Note: the PDK is modified. The flow below ran on ASAP7 with modified .lib files, in which the cells' delays, pin capacitances and power were randomly rescaled. The results are therefore not those of the original ASAP7. The other PDK files (.lef, .gds, wire RC) are unchanged.

`src/rtl/mdu_iter.sv`:
```
// Iterative multiply/divide unit holding HI/LO: fixed-latency multiply and
// multiply-accumulate, one-bit-per-cycle restoring divide, abort on flush.
module mdu_iter #(
  parameter int WIDTH    = 32,
  parameter int MULT_LAT = 5
) (
  input  logic             clk,
  input  logic             rst_n,
  input  logic             start,
  input  logic [2:0]       op,
  input  logic [WIDTH-1:0] a,
  input  logic [WIDTH-1:0] b,
  input  logic             hi_we,
  input  logic             lo_we,
  input  logic             flush,
  output logic             busy,
  output logic [WIDTH-1:0] hi,
  output logic [WIDTH-1:0] lo,
  output logic             div0
);

  localparam int CW = $clog2((WIDTH > MULT_LAT) ? WIDTH : MULT_LAT) + 1;

  typedef enum logic [1:0] {IDLE, MUL, DIV, FIX} state_t;

  state_t             state;
  logic [CW-1:0]      cnt;
  logic [2:0]         op_q;
  logic [WIDTH-1:0]   opa;     // multiplicand, or dividend/quotient shift register
  logic [WIDTH-1:0]   opb;     // multiplier, or divisor magnitude
  logic [WIDTH-1:0]   rem;
  logic               q_neg;
  logic               r_neg;
  logic               zero;

  assign busy = (state != IDLE);

  // Launch-time decode
  logic             is_div;
  logic             div_sgn;
  logic [WIDTH-1:0] a_mag;
  logic [WIDTH-1:0] b_mag;

  assign is_div  = (op[2:1] == 2'b01);
  assign div_sgn = (op == 3'd2);
  assign a_mag   = (div_sgn && a[WIDTH-1]) ? -a : a;
  assign b_mag   = (div_sgn && b[WIDTH-1]) ? -b : b;

  // Multiply and accumulate against HI/LO as they stand at completion
  logic                 mul_sgn;
  logic [2*WIDTH-1:0]   ext_a;
  logic [2*WIDTH-1:0]   ext_b;
  logic [2*WIDTH-1:0]   prod;
  logic [2*WIDTH-1:0]   mul_res;

  assign mul_sgn = ~op_q[0];
  assign ext_a   = mul_sgn ? {{WIDTH{opa[WIDTH-1]}}, opa} : {{WIDTH{1'b0}}, opa};
  assign ext_b   = mul_sgn ? {{WIDTH{opb[WIDTH-1]}}, opb} : {{WIDTH{1'b0}}, opb};
  assign prod    = ext_a * ext_b;

  always_comb begin
    mul_res = prod;
    case (op_q)
      3'd4, 3'd5: mul_res = {hi, lo} + prod;
      3'd6, 3'd7: mul_res = {hi, lo} - prod;
      default:    mul_res = prod;
    endcase
  end

  // One restoring shift-subtract step
  logic [WIDTH:0]   shifted;
  logic [WIDTH:0]   diff;
  logic [WIDTH-1:0] rem_step;
  logic [WIDTH-1:0] quo_step;
  logic [WIDTH-1:0] q_fix;
  logic [WIDTH-1:0] r_fix;

  assign shifted  = {rem, opa[WIDTH-1]};
  assign diff     = shifted - {1'b0, opb};
  assign rem_step = diff[WIDTH] ? shifted[WIDTH-1:0] : diff[WIDTH-1:0];
  assign quo_step = {opa[WIDTH-2:0], ~diff[WIDTH]};
  assign q_fix    = q_neg ? -opa : opa;
  assign r_fix    = r_neg ? -rem : rem;

  always_ff @(posedge clk or negedge rst_n) begin
    if (!rst_n) begin
      state <= IDLE;
      cnt   <= '0;
      op_q  <= '0;
      opa   <= '0;
      opb   <= '0;
      rem   <= '0;
      q_neg <= 1'b0;
      r_neg <= 1'b0;
      zero  <= 1'b0;
      hi    <= '0;
      lo    <= '0;
      div0  <= 1'b0;
    end else begin
      div0 <= 1'b0;
      if (flush) begin
        state <= IDLE;
      end else begin
        case (state)
          IDLE: begin
            if (start) begin
              op_q <= op;
              if (is_div) begin
                opa   <= a_mag;
                opb   <= b_mag;
                rem   <= '0;
                q_neg <= div_sgn && (a[WIDTH-1] ^ b[WIDTH-1]);
                r_neg <= div_sgn && a[WIDTH-1];
                zero  <= (b == '0);
                cnt   <= CW'(WIDTH - 1);
                state <= (b == '0) ? FIX : DIV;
              end else begin
                opa   <= a;
                opb   <= b;
                cnt   <= CW'(MULT_LAT - 1);
                state <= MUL;
              end
            end else begin
              if (hi_we) hi <= a;
              if (lo_we) lo <= a;
            end
          end
          MUL: begin
            if (cnt == '0) begin
              {hi, lo} <= mul_res;
              state    <= IDLE;
            end else begin
              cnt <= cnt - CW'(1);
            end
          end
          DIV: begin
            rem <= rem_step;
            opa <= quo_step;
            if (cnt == '0) state <= FIX;
            else           cnt   <= cnt - CW'(1);
          end
          FIX: begin
            if (zero) begin
              div0 <= 1'b1;
            end else begin
              lo <= q_fix;
              hi <= r_fix;
            end
            state <= IDLE;
          end
          default: state <= IDLE;
        endcase
      end
    end
  end

endmodule

```
`config.mk`:
```
export PLATFORM = asap7
export DESIGN_NAME = mdu_iter
export DESIGN_NICKNAME = d
export VERILOG_FILES = /design/src/rtl/mdu_iter.sv
export SDC_FILE = /design/constraint.sdc
export NUM_CORES = 2
export LEC_CHECK = 0
export BC_NLDM_LIB_FILES = /design/modified/asap7sc7p5t_AO_RVT_FF_nldm_211120.lib /design/modified/asap7sc7p5t_INVBUF_RVT_FF_nldm_220122.lib /design/modified/asap7sc7p5t_OA_RVT_FF_nldm_211120.lib /design/modified/asap7sc7p5t_SIMPLE_RVT_FF_nldm_211120.lib /design/modified/asap7sc7p5t_SEQ_RVT_FF_nldm_220123.lib
export BUFFER_PORTS_ARGS = -buffer_cell BUFx3_ASAP7_75t_R
export CELL_PAD_IN_SITES_DETAIL_PLACEMENT = 1
export CELL_PAD_IN_SITES_GLOBAL_PLACEMENT = 1
export CORE_MARGIN = 1
export CORE_UTILIZATION = 30
export CORNER = BC
export DETAILED_ROUTE_END_ITERATION = 8
export PLACE_DENSITY_LB_ADDON = 0.15
export SLEW_MARGIN = 15
export SYNTH_ARGS = -nofsm -noshare
export SYNTH_HDL_FRONTEND = slang
export SYNTH_SLANG_ARGS = --single-unit
```
`constraint.sdc`:
```
# times in ps, capacitances in fF
create_clock -name clk -period 1525 [get_ports clk]
set_input_delay 228.75 -clock clk [delete_from_list [all_inputs] [get_ports clk]]
set_output_delay 228.75 -clock clk [all_outputs]
set_load 0.5 [all_outputs]
```
`asap7_excerpts/config.mk`:
```
# Excerpt of asap7/config.mk
# A value set with ?= is a default, which the design's own settings replace.
export DONT_USE_CELLS          = *x1p*_ASAP7* *xp*_ASAP7*
export DONT_USE_CELLS          += SDF* ICG*
export IO_PLACER_H             ?= M4
export IO_PLACER_V             ?= M5
export MIN_ROUTING_LAYER       ?= M2
export MIN_CLK_ROUTING_LAYER   ?= M4
export MAX_ROUTING_LAYER       ?= M7
```
`asap7_excerpts/tech.lef`:
```
# Excerpt of asap7/lef/asap7_tech_1x_201209.lef
LAYER M1
  TYPE ROUTING ;
  DIRECTION VERTICAL ;
  PITCH 0.036 ;
  WIDTH 0.018 ;
END M1
LAYER M2
  TYPE ROUTING ;
  DIRECTION HORIZONTAL ;
  WIDTH 0.018 ;
  PITCH 0.045 0.036 ;
END M2
LAYER M3
  TYPE ROUTING ;
  DIRECTION VERTICAL ;
  PITCH 0.036 ;
  WIDTH 0.018 ;
END M3
LAYER M4
  TYPE ROUTING ;
  DIRECTION HORIZONTAL ;
  PITCH 0.048 ;
  WIDTH 0.024 ;
END M4
LAYER M5
  TYPE ROUTING ;
  DIRECTION VERTICAL ;
  PITCH 0.048 ;
  WIDTH 0.024 ;
END M5
LAYER M6
  TYPE ROUTING ;
  DIRECTION HORIZONTAL ;
  PITCH 0.064 ;
  WIDTH 0.032 ;
END M6
LAYER M7
  TYPE ROUTING ;
  DIRECTION VERTICAL ;
  PITCH 0.064 ;
  WIDTH 0.032 ;
  TYPE ROUTING ;
  DIRECTION VERTICAL ;
END M7
# Excerpt of asap7/lef/asap7sc7p5t_28_R_1x_220121a.lef
SITE asap7sc7p5t
  CLASS CORE ;
  SIZE 0.054 BY 0.270 ;
END asap7sc7p5t
```
`asap7_excerpts/setRC.tcl`:
```
# Excerpt of asap7/setRC.tcl
# kohm/um and fF/um, for estimates until the routed wires are extracted.
set_layer_rc -layer M2 -resistance 4.62311E-02 -capacitance 1.84542E-01
set_layer_rc -layer M3 -resistance 3.63251E-02 -capacitance 1.53955E-01
set_layer_rc -layer M4 -resistance 2.03083E-02 -capacitance 1.89434E-01
set_layer_rc -layer M5 -resistance 1.93005E-02 -capacitance 1.71593E-01
set_layer_rc -layer M6 -resistance 1.18619E-02 -capacitance 1.76146E-01
set_layer_rc -layer M7 -resistance 1.25311E-02 -capacitance 1.47030E-01
set_wire_rc -signal -resistance 3.23151E-02 -capacitance 1.73323E-01
set_wire_rc -clock -resistance 5.13971E-02 -capacitance 1.44549E-01
```
`asap7_excerpts/modified/cells.lib`:
```
/* modified .lib: these are not the original PDK's values */
/* Excerpt of the modified library that the flow read. It holds, for a selection of cell families,
   the type with the most total area after synthesis. Some cells of the worst setup path after
   synthesis are included. Delay tables are given for some arcs of that path, cut to the rows and
   columns near its slews and loads. Where several tables fit an arc's edges, the slowest sets its
   delay; tables that set no delay on this path are left out. Further tables are examples, with
   their first few index points only. All files have the units and conditions of the first.
   Everything else is left out. */
/* /design/modified/asap7sc7p5t_AO_RVT_FF_nldm_211120.lib (modified) */
library (asap7sc7p5t_AO_RVT_FF_nldm_211120) {
  delay_model : table_lookup;
  capacitive_load_unit (1,ff);
  leakage_power_unit : "1pW";
  time_unit : "1ps";
  voltage_unit : "1V";
  nom_voltage : 0.77;
  lu_table_template (delay_template_7x7_x1) {
    variable_1 : input_net_transition;
    variable_2 : total_output_net_capacitance;
  }
  cell (AO21x1_ASAP7_75t_R) {
    area : 0.08748;
    leakage_power () {
      value : 39.3672;
    }
    pin (Y) {
      direction : output;
      function : "(A1 * A2) + (B)";
    }
    pin (A1) {
      direction : input;
      capacitance : 0.731609;
    }
    pin (A2) {
      direction : input;
      capacitance : 0.748324;
    }
    pin (B) {
      direction : input;
      capacitance : 0.748666;
    }
  }
  cell (AOI21x1_ASAP7_75t_R) {
    area : 0.11664;
    pin (Y) {
      direction : output;
      function : "(!A1 * !B) + (!A2 * !B)";
      timing () {
        related_pin : "A2";
        timing_sense : negative_unate;
        timing_type : combinational;
        cell_rise (delay_template_7x7_x1) {
          index_1 ("5, 10, 20");
          index_2 ("0.36, 0.72");
          values ( \
            "4.89809, 5.6062", \
            "5.74651, 6.49384", \
            "6.95225, 7.83253" \
          );
        }
      }
    }
    pin (A1) {
      direction : input;
      capacitance : 1.46295;
    }
    pin (A2) {
      direction : input;
      capacitance : 1.28593;
    }
    pin (B) {
      direction : input;
      capacitance : 1.46511;
    }
  }
}
/* /design/modified/asap7sc7p5t_INVBUF_RVT_FF_nldm_220122.lib (modified) */
library (asap7sc7p5t_INVBUF_RVT_FF_nldm_211120) {
  lu_table_template (delay_template_7x7_x1) {
    variable_1 : input_net_transition;
    variable_2 : total_output_net_capacitance;
  }
  power_lut_template (power_template_7x7_x1) {
    variable_1 : input_transition_time;
    variable_2 : total_output_net_capacitance;
  }
  cell (BUFx2_ASAP7_75t_R) {
    area : 0.0729;
    leakage_power () {
      value : 35.6612;
    }
    pin (Y) {
      direction : output;
      function : "A";
      timing () {
        related_pin : "A";
        timing_sense : positive_unate;
        timing_type : combinational;
        cell_rise (delay_template_7x7_x1) {
          index_1 ("10, 20");
          index_2 ("5.76, 11.52, 23.04");
          values ( \
            "22.4483, 30.8276, 47.2984", \
            "25.3729, 33.751, 50.2334" \
          );
        }
      }
    }
    pin (A) {
      direction : input;
      capacitance : 0.461634;
    }
  }
  cell (INVx1_ASAP7_75t_R) {
    area : 0.04374;
    leakage_power () {
      value : 27.7238;
    }
    pin (Y) {
      direction : output;
      function : "!A";
      timing () {
        related_pin : "A";
        timing_sense : negative_unate;
        timing_type : combinational;
        cell_fall (delay_template_7x7_x1) {
          index_1 ("10, 20, 40");
          index_2 ("2.88, 5.76, 11.52");
          values ( \
            "12.6204, 19.9518, 34.6938", \
            "15.9384, 23.5866, 38.2233", \
            "20.7507, 30.2474, 45.4067" \
          );
        }
      }
      internal_power () {
        related_pin : "A";
        rise_power (power_template_7x7_x1) {
          index_1 ("5, 10");
          index_2 ("0.72, 1.44, 2.88");
          values ( \
            "0.101474, 0.104509, 0.106999", \
            "0.0977022, 0.0995287, 0.101377" \
          );
        }
      }
    }
    pin (A) {
      direction : input;
      capacitance : 0.560647;
    }
  }
}
/* /design/modified/asap7sc7p5t_OA_RVT_FF_nldm_211120.lib (modified) */
library (asap7sc7p5t_OA_RVT_FF_nldm_211120) {
  lu_table_template (delay_template_7x7_x1) {
    variable_1 : input_net_transition;
    variable_2 : total_output_net_capacitance;
  }
  cell (OA21x2_ASAP7_75t_R) {
    area : 0.10206;
    leakage_power () {
      value : 79.3233;
    }
    pin (Y) {
      direction : output;
      function : "(A1 * B) + (A2 * B)";
    }
    pin (A1) {
      direction : input;
      capacitance : 0.599806;
    }
    pin (A2) {
      direction : input;
      capacitance : 0.629035;
    }
    pin (B) {
      direction : input;
      capacitance : 0.617231;
    }
  }
  cell (OAI21x1_ASAP7_75t_R) {
    area : 0.11664;
    pin (Y) {
      direction : output;
      function : "(!A1 * !A2) + (!B)";
      timing () {
        related_pin : "B";
        timing_sense : negative_unate;
        timing_type : combinational;
        when : "(!A1 * A2)";
        cell_fall (delay_template_7x7_x1) {
          index_1 ("5, 10, 20");
          index_2 ("0.72, 1.44, 2.88");
          values ( \
            "6.67163, 8.26585, 11.3268", \
            "8.09547, 9.74194, 12.7896", \
            "10.0567, 12.2085, 15.8427" \
          );
        }
      }
    }
    pin (A1) {
      direction : input;
      capacitance : 1.20203;
    }
    pin (A2) {
      direction : input;
      capacitance : 1.04655;
    }
    pin (B) {
      direction : input;
      capacitance : 1.33752;
    }
  }
}
/* /design/modified/asap7sc7p5t_SIMPLE_RVT_FF_nldm_211120.lib (modified) */
library (asap7sc7p5t_SIMPLE_RVT_FF_nldm_250407) {
  lu_table_template (delay_template_7x7) {
    variable_1 : input_net_transition;
    variable_2 : total_output_net_capacitance;
  }
  power_lut_template (power_template_7x7) {
    variable_1 : input_transition_time;
    variable_2 : total_output_net_capacitance;
  }
  cell (AND2x2_ASAP7_75t_R) {
    area : 0.08748;
    cell_leakage_power : 45.6947;
    leakage_power () {
      value : 45.6947;
    }
    pin (Y) {
      direction : output;
      function : "(A * B)";
      timing () {
        related_pin : "A";
        timing_sense : positive_unate;
        timing_type : combinational;
        cell_rise (delay_template_7x7) {
          index_1 ("5, 10, 20");
          index_2 ("1.44, 2.88, 5.76");
          values ( \
            "18.4713, 21.6342, 27.0901", \
            "19.7043, 22.8641, 28.3128", \
            "21.9046, 25.0812, 30.5461" \
          );
        }
      }
    }
    pin (A) {
      direction : input;
      capacitance : 0.503319;
    }
    pin (B) {
      direction : input;
      capacitance : 0.51354;
    }
  }
  cell (FAx1_ASAP7_75t_R) {
    area : 0.20412;
    cell_leakage_power : 111.981;
    leakage_power () {
      value : 111.981;
    }
    pin (CON) {
      direction : output;
      function : "(!A * !B) + (!A * !CI) + (!B * !CI)";
      timing () {
        related_pin : "B";
        timing_sense : negative_unate;
        timing_type : combinational;
        when : "(!A * CI)";
        cell_rise (delay_template_7x7) {
          index_1 ("10, 20");
          index_2 ("2.88, 5.76, 11.52");
          values ( \
            "29.1304, 44.6604, 75.427", \
            "32.2841, 47.9022, 78.7335" \
          );
        }
      }
      internal_power () {
        related_pin : "CI";
        rise_power (power_template_7x7) {
          index_1 ("5, 10");
          index_2 ("0.72, 1.44");
          values ( \
            "0.479227, 0.482527", \
            "0.472174, 0.47735" \
          );
        }
      }
    }
    pin (SN) {
      direction : output;
      function : "(A * B * !CI) + (A * !B * CI) + (!A * B * CI) + (!A * !B * !CI)";
    }
    pin (A) {
      direction : input;
      capacitance : 2.18631;
    }
    pin (B) {
      direction : input;
      capacitance : 2.39892;
    }
    pin (CI) {
      direction : input;
      capacitance : 1.76688;
    }
  }
  cell (NAND2x1_ASAP7_75t_R) {
    area : 0.08748;
    cell_leakage_power : 29.2091;
    leakage_power () {
      value : 29.2091;
    }
    pin (Y) {
      direction : output;
      function : "(!A) + (!B)";
      timing () {
        related_pin : "B";
        timing_sense : negative_unate;
        timing_type : combinational;
        cell_fall (delay_template_7x7) {
          index_1 ("5, 10");
          index_2 ("0.72, 1.44");
          values ( \
            "5.07962, 6.60964", \
            "6.2146, 8.04685" \
          );
        }
      }
    }
    pin (A) {
      direction : input;
      capacitance : 0.917133;
    }
    pin (B) {
      direction : input;
      capacitance : 0.918467;
    }
  }
  cell (NOR2x1_ASAP7_75t_R) {
    area : 0.08748;
    cell_leakage_power : 33.0285;
    leakage_power () {
      value : 33.0285;
    }
    pin (Y) {
      direction : output;
      function : "(!A * !B)";
    }
    pin (A) {
      direction : input;
      capacitance : 1.14391;
    }
    pin (B) {
      direction : input;
      capacitance : 1.1594;
    }
  }
  cell (NOR3x1_ASAP7_75t_R) {
    area : 0.16038;
    pin (Y) {
      direction : output;
      function : "(!A * !B * !C)";
      timing () {
        related_pin : "B";
        timing_sense : negative_unate;
        timing_type : combinational;
        cell_rise (delay_template_7x7) {
          index_1 ("5, 10");
          index_2 ("0.72, 1.44, 2.88");
          values ( \
            "7.20733, 8.91026, 12.2465", \
            "8.30762, 10.0396, 13.3925" \
          );
        }
      }
    }
    pin (A) {
      direction : input;
      capacitance : 1.50699;
    }
    pin (B) {
      direction : input;
      capacitance : 1.46631;
    }
    pin (C) {
      direction : input;
      capacitance : 1.42506;
    }
  }
  cell (OR3x1_ASAP7_75t_R) {
    area : 0.08748;
    cell_leakage_power : 38.5876;
    leakage_power () {
      value : 38.5876;
    }
    pin (Y) {
      direction : output;
      function : "(A) + (B) + (C)";
      timing () {
        related_pin : "C";
        timing_sense : positive_unate;
        timing_type : combinational;
        cell_fall (delay_template_7x7) {
          index_1 ("10, 20, 40");
          index_2 ("1.44, 2.88, 5.76");
          values ( \
            "18.5589, 21.9654, 27.8746", \
            "19.9116, 23.3198, 29.2341", \
            "22.0199, 25.5265, 31.5244" \
          );
        }
      }
    }
    pin (A) {
      direction : input;
      capacitance : 0.712528;
    }
    pin (B) {
      direction : input;
      capacitance : 0.668374;
    }
    pin (C) {
      direction : input;
      capacitance : 0.704432;
    }
  }
  cell (TIEHIx1_ASAP7_75t_R) {
    area : 0.04374;
    cell_leakage_power : 0.544853;
    leakage_power () {
      value : 0.544853;
    }
    pin (H) {
      direction : output;
      function : "1";
    }
  }
  cell (XNOR2x2_ASAP7_75t_R) {
    area : 0.16038;
    cell_leakage_power : 89.5317;
    leakage_power () {
      value : 89.5317;
    }
    pin (Y) {
      direction : output;
      function : "(A * B) + (!A * !B)";
      timing () {
        related_pin : "B";
        timing_sense : negative_unate;
        timing_type : combinational;
        when : "!A";
        cell_fall (delay_template_7x7) {
          index_1 ("5, 10, 20");
          index_2 ("1.44, 2.88, 5.76");
          values ( \
            "24.8056, 27.4262, 31.7198", \
            "26.0177, 28.6332, 32.9261", \
            "27.9471, 30.5639, 34.8665" \
          );
        }
      }
      internal_power () {
        related_pin : "B";
        rise_power (power_template_7x7) {
          index_1 ("5, 10, 20");
          index_2 ("1.44, 2.88");
          values ( \
            "0.717506, 0.728829", \
            "0.710651, 0.721297", \
            "0.706496, 0.717354" \
          );
        }
      }
    }
    pin (A) {
      direction : input;
      capacitance : 0.887437;
    }
    pin (B) {
      direction : input;
      capacitance : 0.831759;
    }
  }
}
/* /design/modified/asap7sc7p5t_SEQ_RVT_FF_nldm_220123.lib (modified) */
library (asap7sc7p5t_SEQ_RVT_FF_nldm_220123) {
  lu_table_template (delay_template_7x7) {
    variable_1 : input_net_transition;
    variable_2 : total_output_net_capacitance;
  }
  cell (DFFASRHQNx1_ASAP7_75t_R) {
    area : 0.37908;
    leakage_power () {
      value : 76.2684;
    }
    pin (QN) {
      direction : output;
      function : "IQN";
      timing () {
        related_pin : "CLK";
        timing_sense : non_unate;
        timing_type : rising_edge;
        cell_rise (delay_template_7x7) {
          index_1 ("5, 10");
          index_2 ("0.72, 1.44");
          values ( \
            "36.5745, 40.071", \
            "38.0744, 41.581" \
          );
        }
      }
    }
    pin (CLK) {
      direction : input;
      capacitance : 0.4629;
    }
    pin (D) {
      direction : input;
      capacitance : 0.573555;
    }
    pin (RESETN) {
      direction : input;
      capacitance : 0.738676;
    }
    pin (SETN) {
      direction : input;
      capacitance : 1.0713;
    }
    ff (IQN,IQNN) {
      clear : "!SETN";
      clocked_on : "CLK";
      next_state : "!D";
      preset : "!RESETN";
    }
  }
}
```
The following results are with the modified .lib, not the original.
Yosys cells after proc, flatten, opt, wreduce, memory -nomap -nowiden

Index checks and enable logic that the tools add are counted.

Output and inout port bits: 66
Word-level logic and storage cells: 104
Flip-flop bits (word level): 175

Add/sub/neg operators: 8
Equal/unequal tests: 20
Bitwise gates (word level): 3
Muxes and demuxes: 39
Reduce and logical (&&, ||, !) cells: 21
$mul: 1

Operators by type and width:

| operator                                       | count |
|---|---|
| 32-bit 2-to-1 mux                              | 18 |
| 32-bit one-hot mux with 3 select lines         | 2 |
| 64-bit 2-to-1 mux                              | 2 |
| 32-bit negator                                 | 4 |
| 32-bit one-hot mux with 2 select lines         | 2 |
| 64-bit one-hot mux with 2 select lines         | 1 |
| 64-bit adder                                   | 1 |
| 64-bit by 64-bit multiplier with 64-bit output | 1 |
| 64-bit subtractor                              | 1 |
| 33-bit by 32-bit subtractor with 33-bit output | 1 |
| 32-bit zero test                               | 1 |
| 2-bit != test, second input constant           | 8 |
| 3-bit == test, second input constant           | 4 |
| 6-bit 2-to-1 mux                               | 2 |
| 6-bit one-hot mux with 2 select lines          | 1 |
| 4-bit AND reduction                            | 3 |
| 6-bit AND reduction                            | 2 |
| 2-bit 2-to-1 mux                               | 5 |
| 3-bit != test, second input constant           | 3 |
| 3-bit AND reduction                            | 3 |
| 2-bit one-hot mux with 4 select lines          | 1 |
| 6-bit zero test                                | 1 |
| 2-bit nonzero test                             | 3 |
| 2-bit OR reduction                             | 3 |
| 11 further kinds                               | 19 |

Longest topological paths before layout

Depth in word-level cells: 6
Gate-level depth with buffers: 52
Mapped depth without buffers: 46

Least setup slack after synthesis

OpenSTA, ideal clock, no wires.

Path kind: register -> register
From: register op_q[0]
To: register hi[31]
Setup slack: 238.1 ps
Library setup time: 14.6 ps
Stages on the path, launching flop included: 47
Arrival: 1,272.3 ps
Required time: 1,510.4 ps
Path through: DFFASRHQNx1 BUFx2 INVx1 BUFx2 BUFx2 BUFx2 BUFx2 BUFx2 OR3x1 FAx1 XNOR2x2 XNOR2x2 FAx1 INVx1 FAx1 INVx1 FAx1 INVx1 (+11 left out) INVx1 OA21x2 MAJx2 MAJx2 OA21x2 OA211x2 XNOR2x2 OR4x1 OA21x2 XOR2x2 XNOR2x2 NOR3x1 OAI21x1 OA211x2 XNOR2x2 NAND2x1 XNOR2x1 AOI21x1

Cells in the longest elaborated chain, start to end: 6
Elaborated cells between the ends (all ways): 14
Classes of those cells: add/sub (2); mul (1); eq/ne (4); mux (5); reduce/logical (2)

RTL lines:

| item                                                     | line   | RTL |
|---|---|---|
| start, declared                                          | 28     | `logic [2:0] op_q;` |
| start signal, assigned                                   | 107    | `op_q <= op;` |
| 64-bit 2-to-1 mux (on tied branches)                     | 57, 58 |  |
| 64-bit by 64-bit multiplier with 64-bit output           | 59     | `assign prod = ext_a * ext_b;` |
| 64-bit subtractor / 64-bit adder (equally long branches) | 65, 64 |  |
| 64-bit one-hot mux with 2 select lines *                 | 63     | `case (op_q)` |
| 32-bit 2-to-1 mux *                                      | 129    | `if (cnt == '0) begin` |
| 32-bit one-hot mux with 3 select lines *                 | 104    | `case (state)` |
| end signal, assigned                                     | 130    | `{hi, lo} <= mul_res;` |
| end signal, assigned                                     | 147    | `hi <= r_fix;` |
| end, declared                                            | 17     | `output logic [WIDTH-1:0] hi,` |

Every way passes the cells marked *; elsewhere a longest branch is shown, timed or not. The select of a mux whose other input is x is not followed.
A chain may end at the register's enable or synchronous reset.

Worst setup path in the final report

From: register opa[27]
To: register hi[30]

Cells in the longest elaborated chain, start to end: 6
Elaborated cells between the ends (all ways): 7
Classes of those cells: add/sub (2); mul (1); mux (4)

RTL lines:

| item                                                     | line   | RTL |
|---|---|---|
| start, declared                                          | 29     | `logic [WIDTH-1:0] opa;` |
| start signal, assigned                                   | 109    | `opa <= a_mag;` |
| start signal, assigned                                   | 138    | `opa <= quo_step;` |
| 64-bit 2-to-1 mux *                                      | 57     | `assign ext_a = mul_sgn ? {{WIDTH{opa[WIDTH-1]}}, opa} : {{WIDTH{1'b0}}, opa};` |
| 64-bit by 64-bit multiplier with 64-bit output *         | 59     |  |
| 64-bit subtractor / 64-bit adder (equally long branches) | 65, 64 |  |
| 64-bit one-hot mux with 2 select lines *                 | 63     |  |
| 32-bit 2-to-1 mux *                                      | 129    |  |
| 32-bit one-hot mux with 3 select lines *                 | 104    |  |

Marked as above.

The excerpt's cells in the synthesized netlist

Instances and area:

| library cell                  | count | area (um^2) |
|---|---|---|
| FAx1                          | 1,219 | 248.822 |
| XNOR2x2                       | 729   | 116.917 |
| INVx1                         | 2,338 | 102.264 |
| NOR2x1                        | 1,085 | 94.916 |
| DFFASRHQNx1                   | 175   | 66.339 |
| BUFx2                         | 525   | 38.272 |
| OA21x2                        | 253   | 25.821 |
| AND2x2                        | 279   | 24.407 |
| NAND2x1                       | 276   | 24.144 |
| OR3x1                         | 254   | 22.220 |
| AO21x1                        | 233   | 20.383 |
| OAI21x1                       | 114   | 13.297 |
| AOI21x1                       | 57    | 6.648 |
| NOR3x1                        | 17    | 2.726 |
| TIEHIx1                       | 1     | 0.044 |
| types not in the excerpt (38) | 1,590 | 203.114 |
| total                         | 9,145 | 1,010.336 |

Worst setup path after synthesis, arc by arc

OpenSTA, ideal clock, no wires.

Path kind: register -> register
Launch clock arrival: 0.0 ps

Arc by arc:

| library cell   | timing arc | transitions | input transition (ps) | load capacitance (fF) | cell delay (ps) | output arrival (ps) |
|---|---|---|---|---|---|---|
| DFFASRHQNx1    | CLK->QN    | rise->rise  | 0.0                   | 1.38                  | 38.3            | 38.3 |
| BUFx2          | A->Y       | rise->rise  | 17.8                  | 6.19                  | 25.4            | 63.6 |
| INVx1          | A->Y       | rise->fall  | 23.1                  | 3.84                  | 19.3            | 83.0 |
| BUFx2          | A->Y       | fall->fall  | 25.8                  | 6.96                  | 29.2            | 112.2 |
| BUFx2          | A->Y       | fall->fall  | 22.1                  | 6.99                  | 28.3            | 140.4 |
| BUFx2          | A->Y       | fall->fall  | 22.1                  | 8.56                  | 30.3            | 170.7 |
| BUFx2          | A->Y       | fall->fall  | 26.1                  | 7.07                  | 29.5            | 200.2 |
| BUFx2          | A->Y       | fall->fall  | 22.4                  | 7.96                  | 29.6            | 229.8 |
| OR3x1          | C->Y       | fall->fall  | 24.6                  | 2.40                  | 22.7            | 252.5 |
| FAx1           | B->CON     | fall->rise  | 13.6                  | 3.71                  | 34.8            | 287.3 |
| XNOR2x2        | A->Y       | rise->fall  | 60.1                  | 3.15                  | 37.0            | 324.3 |
| XNOR2x2        | B->Y       | fall->rise  | 13.9                  | 9.24                  | 34.1            | 358.4 |
| (+25 left out) | n/a        | n/a         | n/a                   | n/a                   | n/a             | n/a |
| XNOR2x2        | A->Y       | fall->fall  | 13.3                  | 2.15                  | 22.6            | 1,075.0 |
| OR4x1          | D->Y       | fall->fall  | 10.5                  | 1.33                  | 23.0            | 1,098.1 |
| OA21x2         | A2->Y      | fall->fall  | 10.5                  | 0.88                  | 18.2            | 1,116.3 |
| XOR2x2         | B->Y       | fall->rise  | 7.2                   | 2.99                  | 27.5            | 1,143.8 |
| XNOR2x2        | B->Y       | rise->fall  | 13.7                  | 1.47                  | 26.8            | 1,170.6 |
| NOR3x1         | B->Y       | fall->rise  | 9.0                   | 2.47                  | 12.2            | 1,182.8 |
| OAI21x1        | B->Y       | rise->fall  | 19.5                  | 0.43                  | 9.1             | 1,191.9 |
| OA211x2        | C->Y       | fall->fall  | 10.5                  | 0.89                  | 28.8            | 1,220.7 |
| XNOR2x2        | A->Y       | fall->rise  | 10.3                  | 0.92                  | 21.3            | 1,242.0 |
| NAND2x1        | B->Y       | rise->fall  | 7.5                   | 1.38                  | 7.2             | 1,249.2 |
| XNOR2x1        | A->Y       | fall->fall  | 12.3                  | 1.29                  | 16.7            | 1,265.9 |
| AOI21x1        | A2->Y      | fall->rise  | 11.6                  | 0.57                  | 6.4             | 1,272.3 |

Arrival: 1,272.3 ps
Required time: 1,510.4 ps
Setup slack: 238.1 ps

The following results are with the modified .lib, not the original.
==> metrics.cfg <==
[run_status]
result_of_the_run = complete, no violations

[clock_tree]
cts_setup_buffers = 0
clock_path_buffers = 3
clock_tree.htree_level_count = 4
cts_resized = 0
cts-root-buf = BUFx16f
worst_skew_pair.late_latency_ps = 75
cts.reportedPaths.clkPinSlew_ps = 13
cts_hold_buf = 0
clock_tree_from_tritoncts = built
numCtsBuffers = 25
cts.sink_count = 175

[synthesis]
share_of_async_settable_or_async_resettable_flops_after_synthesis_pct = 100
synth_seq_cells = 175
synth.distinct_cells = 53
syn-cell-area_um2 = 1010
yosys_warnings = 1
synth-main-ff-cell = DFFASRHQNx1
synth_sequential_area_ratio_pct = 6.57
post_synth.cell_area_avg_um2 = 0.110
synthCells = 9145

[timing]
postLayoutSetupSlackWorst_ps = 144
max-slew-margin-rel_pct = 19.1
fin_setup_tns_ps = 0
slew_violations = 0
report.final.hold_viol_count = 0
achievable-frequency_mhz = 724
portion_of_the_clock_cycle_consumed_by_the_worst_path_in_the_final_layout_pct = 90.6
rsz_0062_raised_after_global_routing = false
skew_ps = 14.6
period_minus_slack_ps = 1381
setup-violations-final = 0
timing_worst_slew_pin_value_ps = 259

[critical_path]
crit_reg_reg_startpoint = opa[27]
worst_path_max_delay_cell = DFFASRHQNx1
crit_path_max_incr_delay_ps = 106
setup.worst_path.class = flop to flop
setup.reg_to_reg.worst_slack_ps = 144
worstReg2RegEnd = hi[30]
critical_path_peak_fanout = 18
reg2reg_depth = 41
timing.critical_path.to_type = flop
timing.critical_path.arrival_ps = 1450
worst_ep_required_time_ps = 1594
worstSetupStartpointType = flop
crit_top_cell = FAx1

[route]
post-route-drc-count = 0
num_vias = 77000
vias_per_cell = 7.88
routedWlPerCell_um = 3.62
drt_first_pass_iters = 6
totalWireLength_mm = 35.4
antenna_left = 0
drt_iter0_markers = 1915

[place]
port-buffer-count = 138
dp_cells = 9740
pre_cts_ws_ps = 166
dp.final_hpwl_mm = 29.7
globalplace.congestion = 0.615

[layout]
post-route-util_pct = 30.9
layout.cells.non_filler = 9773
fin_nets = 10400
mostFrequentLayoutCell = INVx1
insertedDiodeCount = 0
layout-drive-gt1-share_pct = 28.2
final_cell_mix = INVx1 (2335), FAx1 (1219), NOR2x1 (1084), XNOR2x2 (729), XOR2x2 (288)
syn_to_final_growth_pct = 2.65

[floorplanning]
initial_utilization_pct = 30.2
floorplan.die_area_um2 = 3600
floorplan.die.height_um = 60.0
row_count = 214
floorplan.io_pins = 139
die-width_um = 60.0
coreArea_um2 = 3350

[global_routing]
gr-total-overflow = 0
wire_length_of_the_first_global_routing_pass_mm = 49.5
grt_pass1_vias = 69700
global_route.usage.total_pct = 11.6
grt_max_degree = 74

[min_path]
hp-start = cnt[5]
hp-class = flop to flop
terminating_pin_of_the_worst_hold_path = cnt[5]
hold_path_depth = 1

[run]
max_cap_violations = 0

## cells in the mapped netlist, types with 5 or more instances
cell	number	area, um^2
AND2x2	279	24.4
AND3x1	172	15.0
AND4x1	69	7.04
AND5x1	26	3.03
AND5x2	5	1.46
AO211x2	8	1.87
AO21x1	233	20.4
AO221x1	104	15.2
AO222x2	8	1.40
AO22x1	16	2.10
AO31x2	13	3.03
AO32x1	35	4.08
AOI211x1	19	3.32
AOI21x1	57	6.65
AOI221x1	7	1.43
AOI22x1	12	1.75
BUFx2	525	38.3
DFFASRHQNx1	175	66.3
FAx1	1219	249
INVx1	2338	102
MAJx2	268	35.2
NAND2x1	276	24.1
NAND3x1	20	3.21
NOR2x1	1085	94.9
NOR3x1	17	2.73
OA211x2	94	11.0
OA21x2	253	25.8
OA22x2	34	4.96
OA31x2	10	2.19
OAI21x1	114	13.3
OAI22x1	39	5.69
OR2x2	224	19.6
OR3x1	254	22.2
OR4x1	65	6.63
OR5x1	17	1.98
XNOR2x1	12	2.10
XNOR2x2	729	117
XOR2x2	288	46.2
## flip-flops by register name (all words and copies together) (netlist names)
| register | cells |
|---|---|
| hi | 32 |
| lo | 32 |
| opa | 32 |
| opb | 32 |
| rem | 32 |
| cnt | 6 |
| op_q | 3 |
| state | 2 |
| div0 | 1 |
| q_neg | 1 |
| r_neg | 1 |
| zero | 1 |
## critical path: cells and delay by family (launching register included)
| kind | cells | cell delay (ps) |
|---|---|---|
| simple gates | 14 | 335 |
| xor+xnor | 3 | 106 |
| compound gates | 5 | 124 |
| flops | 1 | 106 |
| fa+ha+maj | 10 | 448 |
| buf+inv | 9 | 212 |
## how the worst max path moves through the flow
| stage | startpoint | end | depth (start not counted) |
|---|---|---|---|
| after floorplan | op_q[0] | hi[31] | 46 |
| after global placement | opb[6] | hi[30] | 35 |
| after detailed placement | opb[6] | hi[30] | 35 |
| after CTS | opb[6] | hi[30] | 35 |
| after global routing | opa[27] | hi[30] | 41 |
| final | opa[27] | hi[30] | 41 |
## final cells by class
| class | count | area, um^2 |
|---|---|---|
| fill | 19400 | 2310 |
| multi-input combinational | 6099 | 803 |
| inverter | 2338 | 102 |
| sequential | 175 | 66.3 |
| timing repair buffer | 310 | 29.5 |
| tap | 644 | 18.8 |
| clock buffer | 30 | 9.70 |
| tie | 175 | 7.65 |
| clock inverter | 2 | 0.146 |
## per-layer routing
metal | wire (um) | vias up | track usage (%)
M6 | 0 | 2 | 0
M4 | 3230 | 194 | 3.05
M7 | 3 | - | 0.0106
M5 | 386 | 4 | 0.845
M2 | 15700 | 48000 | 30.9
M3 | 16000 | 4082 | 21.8
M1 | - | 24700 | -
## metrics by stage
stage,cell area (um^2),hold slack [ps]
2_1_floorplan,1020,33.1
3_3_place_gp,1030,34.4
3_5_place_dp,1030,34.5
4_1_cts,1040,34.8
5_1_grt,1040,35.8
6_report,1040,35.2
## cell families (layout without fill, tap and decap cells)
| family | count (synthesis) | count (layout) | share of synthesized area, % |
|---|---|---|---|
| buf+inv | 2870 | 2680 | 14.0 |
| fa+ha+maj | 1487 | 1487 | 28.1 |
| other cells | 1 | 175 | 0.00433 |
| compound gates | 1066 | 1066 | 12.4 |
| xor+xnor | 1029 | 1029 | 16.4 |
| flops | 175 | 175 | 6.57 |
| simple gates | 2517 | 2517 | 22.5 |
Power is left out: the tool's default activity adds up to more than one toggle a clock period on the data nets, which glitch-free logic cannot reach.
